[src/rtl/ps2_scancode_rx.sv]
// PS/2 keyboard receiver: synchronizes and deglitches the pins, frames 11-bit
// PS/2 words, checks odd parity and stop bit, and presents scan codes.
module ps2_scancode_rx #(
    parameter int FILTER_LEN   = 8,
    parameter int TIMEOUT      = 50000,
    parameter int VALID_CYCLES = 4
) (
    input  logic       reloj,
    input  logic       reset,
    input  logic       ps2_clk,
    input  logic       ps2_data,
    output logic [7:0] scancode,
    output logic       valid_scan_code,
    output logic       parity_err,
    output logic       frame_err
);

    // state    | meaning
    // S_IDLE   | waiting for a start bit (data low on a fall event)
    // S_DATA   | shifting in 8 data bits, LSB first
    // S_PARITY | capturing the odd-parity bit
    // S_STOP   | checking stop bit and parity, then accept or drop
    typedef enum logic [1:0] {S_IDLE, S_DATA, S_PARITY, S_STOP} state_t;

    localparam int FW = (FILTER_LEN > 1) ? $clog2(FILTER_LEN + 1) : 1;
    localparam int TW = $clog2(TIMEOUT + 1);
    localparam int VW = $clog2(VALID_CYCLES + 1);
    localparam logic [FW-1:0] FILT_LAST  = FW'(FILTER_LEN - 1);
    localparam logic [TW-1:0] TMO_LAST   = TW'(TIMEOUT - 1);
    localparam logic [VW-1:0] VALID_LAST = VW'(VALID_CYCLES - 1);

    logic          clk_meta_q, clk_sync_q, data_meta_q, data_sync_q;
    logic          filt_clk_q;
    logic [FW-1:0] filt_cnt_q;
    logic          fall_q;
    state_t        state_q;
    logic [2:0]    bit_cnt_q;
    logic [7:0]    shift_q;
    logic          par_q;
    logic [TW-1:0] tmo_cnt_q;
    logic [7:0]    scancode_q;
    logic          valid_q;
    logic [VW-1:0] valid_cnt_q;
    logic          parity_err_q, frame_err_q;

    logic filt_switch_d, fall_d, accept_d;

    always_comb begin
        filt_switch_d = (clk_sync_q != filt_clk_q) && (filt_cnt_q == FILT_LAST);
        fall_d        = filt_switch_d && filt_clk_q;
        accept_d      = (state_q == S_STOP) && fall_q && data_sync_q
                        && (^{par_q, shift_q});
    end

    // Two-flop synchronizers; idle bus level is high on both lines.
    always_ff @(posedge reloj) begin
        if (reset) begin
            clk_meta_q  <= 1'b1;
            clk_sync_q  <= 1'b1;
            data_meta_q <= 1'b1;
            data_sync_q <= 1'b1;
        end else begin
            clk_meta_q  <= ps2_clk;
            clk_sync_q  <= clk_meta_q;
            data_meta_q <= ps2_data;
            data_sync_q <= data_meta_q;
        end
    end

    // The filtered clock follows only after FILTER_LEN consecutive samples at the new level.
    always_ff @(posedge reloj) begin
        if (reset) begin
            filt_clk_q <= 1'b1;
            filt_cnt_q <= '0;
            fall_q     <= 1'b0;
        end else begin
            fall_q <= fall_d;
            if (clk_sync_q == filt_clk_q) begin
                filt_cnt_q <= '0;
            end else if (filt_switch_d) begin
                filt_clk_q <= clk_sync_q;
                filt_cnt_q <= '0;
            end else begin
                filt_cnt_q <= filt_cnt_q + 1'b1;
            end
        end
    end

    always_ff @(posedge reloj) begin
        if (reset) begin
            state_q      <= S_IDLE;
            bit_cnt_q    <= '0;
            shift_q      <= '0;
            par_q        <= 1'b0;
            tmo_cnt_q    <= '0;
            parity_err_q <= 1'b0;
            frame_err_q  <= 1'b0;
        end else begin
            parity_err_q <= 1'b0;
            frame_err_q  <= 1'b0;
            if (state_q == S_IDLE) begin
                tmo_cnt_q <= '0;
                if (fall_q && !data_sync_q) begin
                    state_q   <= S_DATA;
                    bit_cnt_q <= '0;
                end
            end else if (fall_q) begin
                tmo_cnt_q <= '0;
                case (state_q)
                    S_DATA: begin
                        shift_q   <= {data_sync_q, shift_q[7:1]};
                        bit_cnt_q <= bit_cnt_q + 1'b1;
                        if (bit_cnt_q == 3'd7) state_q <= S_PARITY;
                    end
                    S_PARITY: begin
                        par_q   <= data_sync_q;
                        state_q <= S_STOP;
                    end
                    default: begin
                        // A bad stop bit masks any parity verdict.
                        if (!data_sync_q)              frame_err_q  <= 1'b1;
                        else if (!(^{par_q, shift_q})) parity_err_q <= 1'b1;
                        state_q <= S_IDLE;
                    end
                endcase
            end else if (tmo_cnt_q == TMO_LAST) begin
                frame_err_q <= 1'b1;
                tmo_cnt_q   <= '0;
                state_q     <= S_IDLE;
            end else begin
                tmo_cnt_q <= tmo_cnt_q + 1'b1;
            end
        end
    end

    // Hold timer is decoupled from the FSM so a new frame can start while valid is high.
    always_ff @(posedge reloj) begin
        if (reset) begin
            scancode_q  <= '0;
            valid_q     <= 1'b0;
            valid_cnt_q <= '0;
        end else if (accept_d) begin
            scancode_q  <= shift_q;
            valid_q     <= 1'b1;
            valid_cnt_q <= VALID_LAST;
        end else if (valid_cnt_q != '0) begin
            valid_cnt_q <= valid_cnt_q - 1'b1;
        end else begin
            valid_q <= 1'b0;
        end
    end

    assign scancode        = scancode_q;
    assign valid_scan_code = valid_q;
    assign parity_err      = parity_err_q;
    assign frame_err       = frame_err_q;

endmodule

[config.mk]
export PLATFORM = ihp-sg13g2
export DESIGN_NAME = ps2_scancode_rx
export DESIGN_NICKNAME = d
export VERILOG_FILES = /design/src/rtl/ps2_scancode_rx.sv
export SDC_FILE = /design/constraint.sdc
export NUM_CORES = 1
export LEC_CHECK = 0
export BUFFER_PORTS_ARGS = -buffer_cell sg13g2_buf_4
export CAP_MARGIN = 20
export CORE_MARGIN = 20
export CORE_UTILIZATION = 62
export CTS_BUF_LIST = sg13g2_buf_4 sg13g2_buf_8 sg13g2_buf_16
export DETAILED_ROUTE_END_ITERATION = 8
export PLACE_DENSITY = 0.88
export RECOVER_POWER = 25
export SETUP_SLACK_MARGIN = 0.1
export SLEW_MARGIN = 40
export SYNTH_ARGS = -nofsm -noshare
export SYNTH_HDL_FRONTEND = slang
export SYNTH_SLANG_ARGS = --single-unit
export TNS_END_PERCENT = 50
[constraint.sdc]
create_clock -name reloj -period 2.51 [get_ports reloj]
set_input_delay 0.3765 -clock reloj [delete_from_list [all_inputs] [get_ports reloj]]
set_output_delay 0.3765 -clock reloj [all_outputs]
set_load 0.01 [all_outputs]
==> results of run 1 <==
sequential cells by signal, summed over array words and instances, names as in the netlist, 2 cells and up:
signal,cells
bit_cnt_q,3
filt_cnt_q,4
scancode,8
shift_q,8
state_q,2
tmo_cnt_q,16
valid_cnt_q,3
area by class of cell:
class	count	area, um2	share of cell area
sequential	54	2650	0.486
tie	54	392	0.0721
multi-input combinational	192	1940	0.357
clock buffer	9	131	0.0240
clock inverter	2	10.9	0.00200
timing repair buffer	28	290	0.0534
inverter	5	27.2	0.00501
worst max-delay path by stage:
| stage | start | to | slack (ns) | depth (start not counted) |
|---|---|---|---|---|
| floorplan | shift_q[7]$_SDFFE_PP0P_ | scancode[0]$_SDFFE_PP0P_ | 1.39 | 6 |
| global placement | shift_q[5]$_SDFFE_PP0P_ | scancode[5]$_SDFFE_PP0P_ | 1.16 | 6 |
| detailed placement | shift_q[5]$_SDFFE_PP0P_ | scancode[3]$_SDFFE_PP0P_ | 1.12 | 6 |
| CTS | shift_q[5]$_SDFFE_PP0P_ | scancode[3]$_SDFFE_PP0P_ | 1.11 | 6 |
| global route | shift_q[1]$_SDFFE_PP0P_ | scancode[3]$_SDFFE_PP0P_ | 1.02 | 6 |
| finish | shift_q[5]$_SDFFE_PP0P_ | scancode[3]$_SDFFE_PP0P_ | 1.11 | 6 |
metrics by stage:
step           instance area, um2  setup slack, ns  cells
4_1_cts                      5450             1.11    344
6_report                     5440             1.11    344
3_3_place_gp                 5310             1.16    333
5_1_grt                      5440             1.02    344
2_1_floorplan                5170             1.39    317
3_5_place_dp                 5310             1.12    333
layer usage:
layer | track usage | share of wire
Metal2 | 0.152 | 0.60
Metal3 | 0.0781 | 0.39
Metal4 | 0 | 0.016
Metal5 | 0 | 0
logic make-up (layout without fill, tap and decap cells):
group / Yosys count / after routing / share of synthesized area
AND/OR/NAND/NOR: 129 / 129 / 0.233
multiplexers: 11 / 11 / 0.0425
XOR/XNOR: 25 / 25 / 0.0759
buffers and inverters: 17 / 44 / 0.0395
flip-flops: 54 / 54 / 0.553
other: 1 / 54 / 0.00152
AO/OA/AOI/OAI: 27 / 27 / 0.0546
cells in the final DEF (no fill, tap or decap), types with 2 or more instances in the layout:
cell,n
dfrbpq_1,54
tiehi,54
nor2_1,32
nand2_1,29
nor2b_1,21
a21oi_1,17
buf_4,17
buf_1,16
xor2_1,13
xnor2_1,12
or2_1,10
and2_1,9
mux2_1,9
nand4_1,7
inv_1,7
nand3_1,6
o21ai_1,6
nand2b_1,5
dlygate4sd2_1,4
nor4_1,2
nor3_1,2
mux2_2,2
a221oi_1,2
power by group through the flow:
stage | Combinational [mW] | Clock [mW] | Sequential, mW
4_1_cts | 0.0204 | 0.315 | 1.15
2_1_floorplan | 0.0166 | 0 | 1.17
6_report | 0.0213 | 0.304 | 1.16
5_1_grt | 0.0252 | 0.345 | 1.15
3_5_place_dp | 0.0203 | 0 | 1.17
3_3_place_gp | 0.0203 | 0 | 1.17
==> reports/results.txt, run 1 <==
status = complete, no violations
Seq pwr share = 0.780
Slew Viols, Final = 0
Ant. Diodes = 0
max-fanout violation count = 0
Clock Path Buffers = 2
fin crit period = 1.40 ns
Remaining DRCs = 0
WP data arrival = 1.51 ns
Cell variety after synth = 33
crit path max fanout = 8
gp weighted congestion = 0.464
Worst setup SP type = flop
share of the synthesized area in the top cell type = 0.553
nets = 348
RSZ-0062 raised after global routing = no
Slew HR = 0.881
Post-CTS Resized = 0
area leader, netlist = dfrbpq_1
GRT Resource Usage Total = 0.0552
post-DP HPWL = 4710 um
Setup Skew = 0.00329 ns
Worst Path Required = 2.62 ns
total wire length = 6030 um
max_cap viols = 0
Die H = 128 um
antenna viol nets, final = 0
Syn Area/Cell = 18.1 um2
Post-CTS Hold Fix Bufs = 0
Die Area = 16300 um2
clock sink total = 54
synthesized cell area = 4780 um2
# rows = 22
YS warnings = 1
DR WL Metal3 = 2340 um
Finished Core Util = 0.749
share of cells above drive strength 1 = 0.0610
Area Growth Syn to Fin = 13.7%
DR vias = 1783
Worst Hold Depth = 1
critical path class = flop to flop
Hold WS = 0.284 ns
Leakage = 138 nW
FMAX = 716 MHz
H-tree depth = 3
HP Start = filt_cnt_q[3]$_SDFF_PP0_
Routed WL per cell = 17.5 um
count of input and output buffers = 14
DRT Pass-1 Iters = 4
Post-synth top flop = dfrbpq_1
clock latency on the worst-skew pair = 0.23 ns
top area cells in the synthesized netlist = dfrbpq_1, nor2_1, nand2_1, nor2b_1, xor2_1
Hold Fails Final Rpt = 0
flops & latches, synth = 54
Worst Reg-to-Reg Cells = 6
initial antenna violation count = 0
Crit-path slowest cell = dfrbpq_1
Commonest cells post-synth = dfrbpq_1, nor2_1, nand2_1, nor2b_1, a21oi_1
combinational share of power = 0.014
Hold EP = fall_q$_SDFF_PP0_
initial drt markers = 101
n_taps = 0
Psw = 0.187 mW
core box area = 7260 um2
CP peak stage delay = 0.23 ns
wire length of the first global-routing pass = 10100 um
DRT Metal2 WL = 3590 um
Total Neg Setup Slack = 0 ns
Critical Path, Cell by Cell = xnor2_1 -> xnor2_1 -> xnor2_1 -> mux2_2 -> buf_1 -> mux2_1
vias per cell = 5.18
most common cell in the netlist = dfrbpq_1
vias in the first global route = 1809
Die X = 128 um
# fillers = 325
Num CTS Buffers = 9
sequential-to-total area share from yosys stat = 0.553
P per Cell Area = 272 nW/um2
critical path endpoint category = flop
# setup viols final = 0
Ports = 15
CP dominant cell by count = xnor2_1
cell count after synthesis = 264
remaining global-route overflow = 0
Worst-path clk slew = 0.05 ns
Initial Util = 0.658
Least-Margin Pin Slew = 0.298 ns
DR WL Metal4 = 95 um
RR Endpoint = scancode[3]$_SDFFE_PP0P_
CTS tree = built
clock group share of total power = 0.205
post-CTS setup repair buffer count = 0
reg-to-reg setup timing slack = 1.11 ns
switch share = 0.127
pin count of the biggest net entering global routing = 9
HP Class = flop to flop
CTS Root Cell = buf_4
Top delay family on crit path = XOR/XNOR gates
total power = 1.48 mW
peak supply drop = 1570 uV
CP bufs+invs = 1
worst r2r src = shift_q[5]$_SDFFE_PP0P_
Period Utilization, post-route = 0.556
internal cell power = 1.29 mW
(Power assumes the default switching activity.)
==> run 2: changes to the inputs <==
--- a/config.mk
+++ b/config.mk
@@ -8,10 +8,10 @@
 export BUFFER_PORTS_ARGS = -buffer_cell sg13g2_buf_4
 export CAP_MARGIN = 20
 export CORE_MARGIN = 20
-export CORE_UTILIZATION = 62
+export CORE_UTILIZATION = 60
 export CTS_BUF_LIST = sg13g2_buf_4 sg13g2_buf_8 sg13g2_buf_16
 export DETAILED_ROUTE_END_ITERATION = 8
-export PLACE_DENSITY = 0.88
+export PLACE_DENSITY = 0.86
 export RECOVER_POWER = 25
 export SETUP_SLACK_MARGIN = 0.1
 export SLEW_MARGIN = 40
==> constraint.sdc (replaced) <==
create_clock -name reloj -period 1.3 [get_ports reloj]
set_input_delay 0.195 -clock reloj [delete_from_list [all_inputs] [get_ports reloj]]
set_output_delay 0.195 -clock reloj [all_outputs]
set_load 0.01 [all_outputs]
==> run 2 against run 1 <==
  * Sequential power up 92%
  * Cell count grew 4.7%
  * Non-clock buffer count increased by 16
  * Largest cell class unchanged
  * Sequential cell count unchanged
  * Clock skew rose by 0.00070 ns
==> reports/results.txt, run 2 (synthesis results as in run 1) <==
status = complete, no violations
most frequent cells in the layout = tiehi, dfrbpq_1, nor2_1
GRT Resource Usage Total = 0.0573
fin crit period = 1.18 ns
Initial Util = 0.648
Die X = 129 um
core box area = 7380 um2
gp weighted congestion = 0.463
HP Class = input pin to flop
RSZ-0062 raised after global routing = yes
remaining global-route overflow = 0
CTS tree = built
initial drt markers = 96
Remaining DRCs = 0
Num CTS Buffers = 9
critical path class = flop to flop
Die H = 129 um
largest reg by FF count = tmo_cnt_q
commonest non-fill, non-tap cell in the layout = tiehi
vias in the first global route = 1906
post-DP HPWL = 4630 um
Area Growth Syn to Fin = 16.8%
design area = 5590 um2
FMAX = 845 MHz
WP data arrival = 1.30 ns
vias per cell = 5.18
Clock Path Buffers = 2
Die Area = 16700 um2
clock sink total = 54
peak supply drop = 3660 uV
Slew Viols, Final = 0
crit path max fanout = 5
max-fanout violation count = 0
Leakage = 140 nW
DRT Pass-1 Iters = 4
fin worst setup slack = 0.117 ns
Worst-path clk slew = 0.05 ns
count of input and output buffers = 14
Ant. Diodes = 0
post-place instance area = 5340 um2
Worst Path Required = 1.42 ns
Routed WL per cell = 18.2 um
n_taps = 0
max FFs per register = 16
H-tree depth = 3
DR vias = 1863
critical path endpoint category = flop
Finished Core Util = 0.757
pin count of the biggest net entering global routing = 9
P per Cell Area = 514 nW/um2
clock latency on the worst-skew pair = 0.23 ns
max_cap viols = 0
Worst setup SP type = flop
Least-Margin Pin Slew = 0.267 ns
Ports = 15
wire length of the first global-routing pass = 10600 um
Setup Skew = 0.00400 ns
share of cells above drive strength 1 = 0.0889
Period Utilization, post-route = 0.910
# setup viols final = 0
nets = 364
Hold Fails Final Rpt = 0
Slew HR = 0.893
pre-CTS WS = 0.0771 ns
total wire length = 6550 um
Post-Layout Cell Count = 360
Total Neg Setup Slack = 0 ns
# rows = 22
placed cells = 336
CTS Root Cell = buf_4
antenna viol nets, final = 0
initial antenna violation count = 0
-- run 2: layout make-up --
class                   count  area, um2
flip-flops and latches     54       2660
multi-input cells         192       1950
fillers                   311       1800
repair buffers             44        417
tie cells                  54        392
clock buffers               9        131
inverters                   5       27.2
clock inverters             2       10.9
-- run 2: per-layer routing --
| layer | wire, um | global-route usage | vias up |
|---|---|---|---|
| Metal1 | - | - | 1049 |
| Metal2 | 3770 | 0.151 | 777 |
| Metal3 | 2630 | 0.0859 | 37 |
| Metal4 | 148 | 0 | 0 |
| Metal5 | 0 | 0 | - |
-- run 2: path summary, 6_finish.rpt --
check / startpoint / cells after the start / slack (ns) / end
worst min register to register: filt_cnt_q[3]$_SDFF_PP0_ / 1 / 0.27 / fall_q$_SDFF_PP0_
worst min-delay path: ps2_data / 2 / 0.14 / data_meta_q$_SDFF_PP1_
worst max-delay path: tmo_cnt_q[6]$_SDFF_PP0_ / 7 / 0.12 / tmo_cnt_q[10]$_SDFF_PP0_
worst max register to register: tmo_cnt_q[6]$_SDFF_PP0_ / 7 / 0.12 / tmo_cnt_q[10]$_SDFF_PP0_
-- run 2: through the flow --
stage / hold WS [ns] / power (mW)
6_report: 0.136 / 2.87
3_5_place_dp: 0.270 / 2.30
5_1_grt: 0.115 / 2.95
4_1_cts: 0.124 / 2.89
2_1_floorplan: 0.253 / 2.29
3_3_place_gp: 0.263 / 2.30
-- run 2: timing repair --
action | CTS | global route
setup buffers | 2 | 11
hold buffers | 0 | 0
pin swaps | 2 | 10
gates resized for setup | 1 | 10
setup endpoints to repair | 12 | 26
-- run 2: critical path: stages, from the launching register on --
cell and delay, ns:
dfrbpq_1 0.23, nor2b_1 0.12, nand4_1 0.18, nor3_2 0.14, or4_1 0.18, buf_1 0.11
buf_1 0.07, nor2_1 0.04
-- run 2: report_power, final --
group	internal, mW	switching (mW)
clock network	0.260	0.341
registers	2.23	0.00221
logic	0.00871	0.0330
==> run 3: changes to the inputs <==
--- a/config.mk
+++ b/config.mk
@@ -5,7 +5,7 @@
 export SDC_FILE = /design/constraint.sdc
 export NUM_CORES = 1
 export LEC_CHECK = 0
-export BUFFER_PORTS_ARGS = -buffer_cell sg13g2_buf_4
+export BUFFER_PORTS_ARGS = -buffer_cell sg13g2_buf_2
 export CAP_MARGIN = 20
 export CORE_MARGIN = 20
 export CORE_UTILIZATION = 60
==> run 3 against run 2 <==
  * Worst hold slack lost 0.016 ns
  * Total power fell by 0.21%
  * Core utilization decreased by 1.4 points
  * Global-route usage is 0.29 points higher
  * Clock-buffer cell count stayed put
  * Register-to-register slack improved by 0.04 ns
  * Critical path depth down 1
  * Clock power decreased by 1%
  * Critical endpoint is now scancode[5]$_SDFFE_PP0P_
  * Largest cell class unchanged
==> reports/results.txt, run 3 (synthesis results as in run 1) <==
Die Area = 16700 um2
max FFs per register = 16
Die H = 129 um
pin count of the biggest net entering global routing = 9
Area Growth Syn to Fin = 14.6%
initial drt markers = 104
crit path max fanout = 8
peak supply drop = 4540 uV
CTS Root Cell = buf_4
critical path class = flop to flop
design area = 5480 um2
Period Utilization, post-route = 0.883
GRT Resource Usage Total = 0.0602
Ant. Diodes = 0
# rows = 22
remaining global-route overflow = 0
largest reg by FF count = tmo_cnt_q
H-tree depth = 3
commonest non-fill, non-tap cell in the layout = tiehi
CP peak stage delay = 0.22 ns
clock latency on the worst-skew pair = 0.24 ns
fin crit period = 1.15 ns
share of cells above drive strength 1 = 0.0960
top sig layer = Metal5
HP Class = input pin to flop
Ports = 15
Initial Util = 0.648
# setup viols final = 0
max_cap viols = 0
Setup Skew = 0.00440 ns
Worst setup SP type = flop
status = complete, no violations
P per Cell Area = 523 nW/um2
DRT Metal2 WL = 3900 um
Slew Viols, Final = 0
Remaining DRCs = 0
CP dominant cell by count = xnor2_1
Post-CTS Hold Fix Bufs = 0
gp weighted congestion = 0.463
Total Neg Setup Slack = 0 ns
Least-Margin Pin Slew = 0.280 ns
core box area = 7380 um2
Critical Path, Cell by Cell = xnor2_1 -> xnor2_1 -> xnor2_1 -> mux2_2 -> buf_8 -> mux2_1
count of input and output buffers = 14
most frequent cells in the layout = tiehi, dfrbpq_1, nor2_1
CTS tree = built
critical path endpoint category = flop
Die X = 129 um
initial antenna violation count = 0
Crit-path slowest cell = mux2_2
DR vias = 1858
vias in the first global route = 1857
Slew HR = 0.889
DR WL Metal4 = 218 um
n_taps = 0
Num CTS Buffers = 9
Hold Fails Final Rpt = 0
antenna viol nets, final = 0
post-place instance area = 5250 um2
WP data arrival = 1.27 ns
clock sink total = 54
wire length of the first global-routing pass = 11000 um
post-DP HPWL = 5000 um
DRT Pass-1 Iters = 4
RSZ-0062 raised after global routing = yes
max-fanout violation count = 0
Worst Path Required = 1.42 ns
vias per cell = 5.25
nets = 358
Clock Path Buffers = 2
Leakage = 136 nW
FMAX = 871 MHz
DR WL Metal3 = 2530 um
Routed WL per cell = 18.8 um
Worst-path clk slew = 0.05 ns
total wire length = 6650 um
-- run 3: changes by cell type in the layout (fill, tap and decap cells not counted) --
cell,previous run,this run
dfrbpq_2,6,7
buf_8,0,1
buf_4,17,9
buf_1,29,27
dfrbpq_1,48,47
buf_2,2,10
dlygate4sd2_1,5,0
-- run 3: routing by layer --
metal	vias up	GRT usage
Metal1	1041	-
Metal2	776	0.172
Metal3	39	0.0797
Metal4	2	0
Metal5	-	0
-- run 3: where the power goes --
group          total [mW]  switching [mW]  internal, mW
combinational      0.0408          0.0330       0.00774
sequential           2.23         0.00234          2.23
clock               0.595           0.336         0.260
-- run 3: what timing repair did --
item                                    CTS  global route
cloned                                    0             0
gates resized for setup                   2            11
setup buffers                             2             7
pin swaps                                 2             7
endpoints found under the setup margin   14            29
-- run 3: critical path, delay by kind of cell, from the launching register on --
| family | cells | cell delay (ns) |
|---|---|---|
| xor+xnor | 3 | 0.36 |
| mux | 2 | 0.36 |
| flops | 1 | 0.21 |
| buf+inv | 1 | 0.10 |
-- run 3: final timing paths --
kind	start	endpoint	slack, ns	depth (start not counted)
hold reg to reg	filt_cnt_q[3]$_SDFF_PP0_	fall_q$_SDFF_PP0_	0.28	1
setup reg to reg	shift_q[5]$_SDFFE_PP0P_	scancode[5]$_SDFFE_PP0P_	0.15	6
hold / removal	ps2_data	data_meta_q$_SDFF_PP1_	0.12	2
setup / recovery	shift_q[5]$_SDFFE_PP0P_	scancode[5]$_SDFFE_PP0P_	0.15	6
-- run 3: area by class of cell --
class | count | area, um2
clock inverter | 2 | 10.9
timing repair buffer | 38 | 310
tie | 54 | 392
inverter | 5 | 27.2
fill | 362 | 1900
sequential | 54 | 2660
multi-input combinational | 192 | 1950
clock buffer | 9 | 131
-- run 3: stage by stage --
stage	instances	util	setup slack [ns]	power (mW)	hold slack, ns
after floorplan	317	-	0.180	2.29	0.253
after global placement	334	0.711	0.115	2.30	0.263
after detailed placement	334	0.711	0.0521	2.30	0.267
after CTS	347	0.733	0.0963	2.88	0.114
after global routing	354	0.743	0.0756	2.95	0.0970
final	354	0.743	0.152	2.87	0.121
